### src/rtl/uart_tx_serializer.sv
// UART transmit serialiser: pops bytes from a first-word-fall-through TX FIFO
// and shifts them out as 8N1 frames, one bit every CLKS_PER_BIT clocks.
module uart_tx_serializer #(
    parameter int CLKS_PER_BIT = 16
) (
    input  logic       UartClock,
    input  logic       nReset,
    input  logic [7:0] TxData,
    input  logic [3:0] TFcount,
    output logic       TFdataRead,
    output logic       TX,
    output logic       TxBusy
);

    if (CLKS_PER_BIT < 2 || CLKS_PER_BIT > 65535) begin : g_bad_divider
        $error("uart_tx_serializer: CLKS_PER_BIT must be in 2..65535");
    end

    localparam int CNT_W = $clog2(CLKS_PER_BIT);
    localparam logic [CNT_W-1:0] CNT_LAST = CNT_W'(CLKS_PER_BIT - 1);
    localparam logic [CNT_W-1:0] CNT_ZERO = CNT_W'(0);
    localparam logic [CNT_W-1:0] CNT_ONE  = CNT_W'(1);

    typedef enum logic [1:0] {
        ST_IDLE  = 2'd0,
        ST_START = 2'd1,
        ST_DATA  = 2'd2,
        ST_STOP  = 2'd3
    } state_t;

    state_t           state_q, state_d;
    logic [CNT_W-1:0] cnt_q, cnt_d;
    logic [2:0]       bit_idx_q, bit_idx_d;
    logic [7:0]       shift_q, shift_d;
    logic             tx_q, tx_d;
    logic             busy_q, busy_d;
    logic             cnt_last_s;
    logic             fifo_avail_s;

    assign cnt_last_s   = (cnt_q == CNT_LAST);
    assign fifo_avail_s = (TFcount != 4'd0);

    // Pop strobe is combinational so the FIFO head is consumed on the same edge it is loaded.
    assign TFdataRead = (state_q == ST_IDLE) && fifo_avail_s && nReset;
    assign TX         = tx_q;
    assign TxBusy     = busy_q;

    // Next-state and next-output logic for the frame sequencer.
    always_comb begin
        state_d   = state_q;
        cnt_d     = cnt_q;
        bit_idx_d = bit_idx_q;
        shift_d   = shift_q;
        tx_d      = tx_q;
        case (state_q)
            ST_IDLE: begin
                if (fifo_avail_s) begin
                    shift_d = TxData;
                    tx_d    = 1'b0;
                    cnt_d   = CNT_ZERO;
                    state_d = ST_START;
                end else begin
                    tx_d = 1'b1;
                end
            end
            ST_START: begin
                if (cnt_last_s) begin
                    cnt_d     = CNT_ZERO;
                    bit_idx_d = 3'd0;
                    tx_d      = shift_q[0];
                    state_d   = ST_DATA;
                end else begin
                    cnt_d = cnt_q + CNT_ONE;
                end
            end
            ST_DATA: begin
                if (cnt_last_s) begin
                    cnt_d = CNT_ZERO;
                    if (bit_idx_q == 3'd7) begin
                        tx_d    = 1'b1;
                        state_d = ST_STOP;
                    end else begin
                        bit_idx_d = bit_idx_q + 3'd1;
                        tx_d      = shift_q[bit_idx_q + 3'd1];
                    end
                end else begin
                    cnt_d = cnt_q + CNT_ONE;
                end
            end
            ST_STOP: begin
                if (cnt_last_s) begin
                    cnt_d   = CNT_ZERO;
                    state_d = ST_IDLE;
                end else begin
                    cnt_d = cnt_q + CNT_ONE;
                end
            end
            default: begin
                cnt_d   = CNT_ZERO;
                tx_d    = 1'b1;
                state_d = ST_IDLE;
            end
        endcase
        busy_d = (state_d != ST_IDLE);
    end

    // State and output registers; reset forces the line idle immediately.
    always_ff @(posedge UartClock or negedge nReset) begin
        if (!nReset) begin
            state_q   <= ST_IDLE;
            cnt_q     <= CNT_ZERO;
            bit_idx_q <= 3'd0;
            shift_q   <= 8'h00;
            tx_q      <= 1'b1;
            busy_q    <= 1'b0;
        end else begin
            state_q   <= state_d;
            cnt_q     <= cnt_d;
            bit_idx_q <= bit_idx_d;
            shift_q   <= shift_d;
            tx_q      <= tx_d;
            busy_q    <= busy_d;
        end
    end

endmodule

### config.mk
export PLATFORM = asap7
export DESIGN_NAME = uart_tx_serializer
export DESIGN_NICKNAME = d
export VERILOG_FILES = /design/src/rtl/uart_tx_serializer.sv
export SDC_FILE = /design/constraint.sdc
export NUM_CORES = 1
export LEC_CHECK = 0
export BUFFER_PORTS_ARGS = -buffer_cell BUFx2_ASAP7_75t_R
export CORE_MARGIN = 1.5
export CORE_UTILIZATION = 61
export CORNER = BC
export CTS_CLUSTER_DIAMETER = 15
export DETAILED_ROUTE_END_ITERATION = 8
export GPL_TIMING_DRIVEN = 0
export PLACE_DENSITY = 0.85
export SLEW_MARGIN = 30
export SYNTH_ARGS = -nofsm -noshare
export SYNTH_HDL_FRONTEND = slang
export SYNTH_SLANG_ARGS = --single-unit
### constraint.sdc
# times in ps, capacitances in fF
create_clock -name UartClock -period 360 [get_ports UartClock]
set_input_delay 36 -clock UartClock [delete_from_list [all_inputs] [get_ports UartClock]]
set_output_delay 36 -clock UartClock [all_outputs]
set_load 1 [all_outputs]
==> run summary <==
VDD IR max = 10.5 mV
Crit start category = flip-flop
Clock latency on the worst-skew pair = 33 ps
Tightest Hold Check Type = in -> async
Clock Skews = 2.29 ps
Die area = 65.7 um2
Row cnt = 18
Antenna cells = 0
CP max FO = 8
Vias = 1071
Wl on M2 = 97 um
Max Used Layer = M5
RSZ-0062 raised after global routing = false
CP Data Arrival Time = 155 ps
DRC viols = 0
Area fraction of the dominant cell type after synthesis = 0.453
Final ANT Viol Nets = 0
Warnings, synthesis = 1
Average vias per placed instance = 5.82
Total GRT Usage = 0.0478
Register area share after synthesis = 0.453
Drt total wl = 246 um
Avg Inst Size Synth = 0.144 um2
Outcome = finished clean
DR WL M4 = 28 um
Commonest cells after routing, fill and taps aside = 22 x BUFx2, 19 x DFFASRHQNx1, 19 x TIEHIx1
Fin. max-slew vios = 0
Clk pwr share = 0.104
Required time of the critical path = 324 ps
Buffers on Ports = 16
Initial Util = 0.644
Worst-Margin Slew = 63.9 ps
CTS tree = done
Max cap viols = 0
Internal power = 0.000241 W
Critical path origin = state_q[1]$_DFF_PN0_
Top Ports = 17
Clock-pin slew of the registers on the worst-case setup and hold paths = 23 ps
Synth cell types = 28
TritonCTS Buffers = 3
Fin. Hold Viols = 0
Hpwl dp = 191 um
CTS sink count = 19
Hold Slack = 7.58 ps
Pre-antenna DRT Iters = 3
Die width = 8.10 um
First-pass GRT wire length = 431 um
Die height = 8.10 um
CTS Hold Bufs = 0
Worst reg2reg path startpoint = cnt_q[0]$_DFFE_PN0P_
Core area = 24.7 um2
Tcrit/Tclk final = 0.531
Pwr dens = 19400 nW/um2
Final setup TNS = 0 ps
Critical path type = reg -> out
Final setup fails = 0
Area leader, netlist = DFFASRHQNx1
H-tree levels = 1
Switching power = 0.000131 W
Combinational share of power = 0.484
M3 Wirelength = 114 um
Crit end category = output pin
Pin count of the biggest net entering global routing = 21
Iter 0 DRT Violations = 37
Synth Instances = 110
Reg power frac = 0.412
Nets = 163
Sw Ratio = 0.353
GRT overflow = 0
Period minus WS final = 191 ps
Vias in the first global route = 1013
Synth area leaders = DFFASRHQNx1 45%, AO21x1 7.7%, NOR2x1 6.6%
Fillers = 137
Share of cells above drive strength 1 = 0.324
Max Fclk = 5230 MHz
Setup Fix Bufs, Post-CTS = 0
Wire length per cell = 1.34 um
Synthesized area = 15.9 um2
CTS resizes = 0
Gpl congestion = 0.516
Root buffer cell = BUFx2
Leakage power = 9.92 nW
Commonest non-fill, non-tap cell in the layout = BUFx2
FF+latch count, synth = 19
Clock Tree Buf Depth = 2
Area Growth Syn to Fin = 20.7%
Slew margin rel. = 0.800
critical path, stage by stage, from the launching register on:
cell	delay, ps
DFFASRHQNx1	45
BUFx6f	17
AND2x2	23
AND3x1	20
BUFx2	14
path summary, 6_finish.rpt:
kind | cells past startpoint | slack (ps) | end
worst max-delay path | 4 | 169 | TFdataRead
worst min register to register | 1 | 44 | cnt_q[2]$_DFFE_PN0P_
worst min-delay path | 1 | 8 | shift_q[5]$_DFFE_PN0P_
worst max register to register | 6 | 170 | TxBusy$_DFF_PN0_
min in group UartClock | 2 | 13 | shift_q[1]$_DFFE_PN0P_
max in group asynchronous | 1 | 319 | TX$_DFFE_PN1P_
routing by layer:
layer,up-vias,global-route usage
M5,0,0.0144
M6,0,0
M2,592,0.110
M1,427,-
M4,7,0.0246
M3,45,0.0871
M7,-,0
cells in the mapped netlist, drive strengths merged:
library cell	count
AND2	6
AND3	4
AND4	3
AO21	14
AO32	2
AOI21	1
AOI211	2
BUF	6
DFFASRHQN	19
INV	13
MAJ	1
NAND2	5
NOR2	13
OA21	3
OA211	2
OA222	1
OAI21	2
OR2	2
OR3	6
OR4	3
TIEHI	1
XNOR2	1
through the flow:
| step | setup WS, ps | cell area (um2) | total power (W) | utilization | instances |
|---|---|---|---|---|---|
| final | 169 | 19.2 | 0.000372 | 0.778 | 184 |
| after detailed placement | 173 | 18.9 | 0.000335 | 0.766 | 180 |
| after floorplan | 180 | 16.7 | 0.000312 | - | 128 |
| after global placement | 175 | 18.9 | 0.000332 | 0.766 | 180 |
| after CTS | 168 | 19.2 | 0.000373 | 0.778 | 184 |
| after global routing | 163 | 19.2 | 0.000385 | 0.778 | 184 |
final cells by class:
class	instances	area [um2]	area share
flip-flops and latches	19	7.20	0.375
tie cells	19	0.831	0.0433
repair buffers	16	1.17	0.0608
multi-input cells	71	7.35	0.383
inverters	13	0.569	0.0296
plain buffers	6	0.729	0.0380
clock buffers	4	0.292	0.0152
well taps	36	1.05	0.0547
power groups by stage:
stage / Combinational (W) / Clock [W] / Sequential (W)
final: 0.000180 / 0.0000388 / 0.000153
after detailed placement: 0.000180 / 0 / 0.000155
after global placement: 0.000177 / 0 / 0.000155
after global routing: 0.000188 / 0.0000419 / 0.000155
after CTS: 0.000181 / 0.0000396 / 0.000153
after floorplan: 0.000160 / 0 / 0.000152
registers in the layout, summed over array words and instances (netlist names):
signal,cells
TX,1
TxBusy,1
bit_idx_q,3
cnt_q,4
shift_q,8
state_q,2
cell families (layout without fill, tap and decap cells):
group | after synthesis | after routing | share of synthesized area
AO/OA/AOI/OAI | 27 | 27 | 0.181
XOR/XNOR | 1 | 1 | 0.0101
adder cells (fa/ha/maj) | 1 | 1 | 0.00826
buffers and inverters | 19 | 39 | 0.0817
flip-flops | 19 | 19 | 0.453
other | 1 | 19 | 0.00275
AND/OR/NAND/NOR | 42 | 42 | 0.263
(Power assumes the default switching activity.)
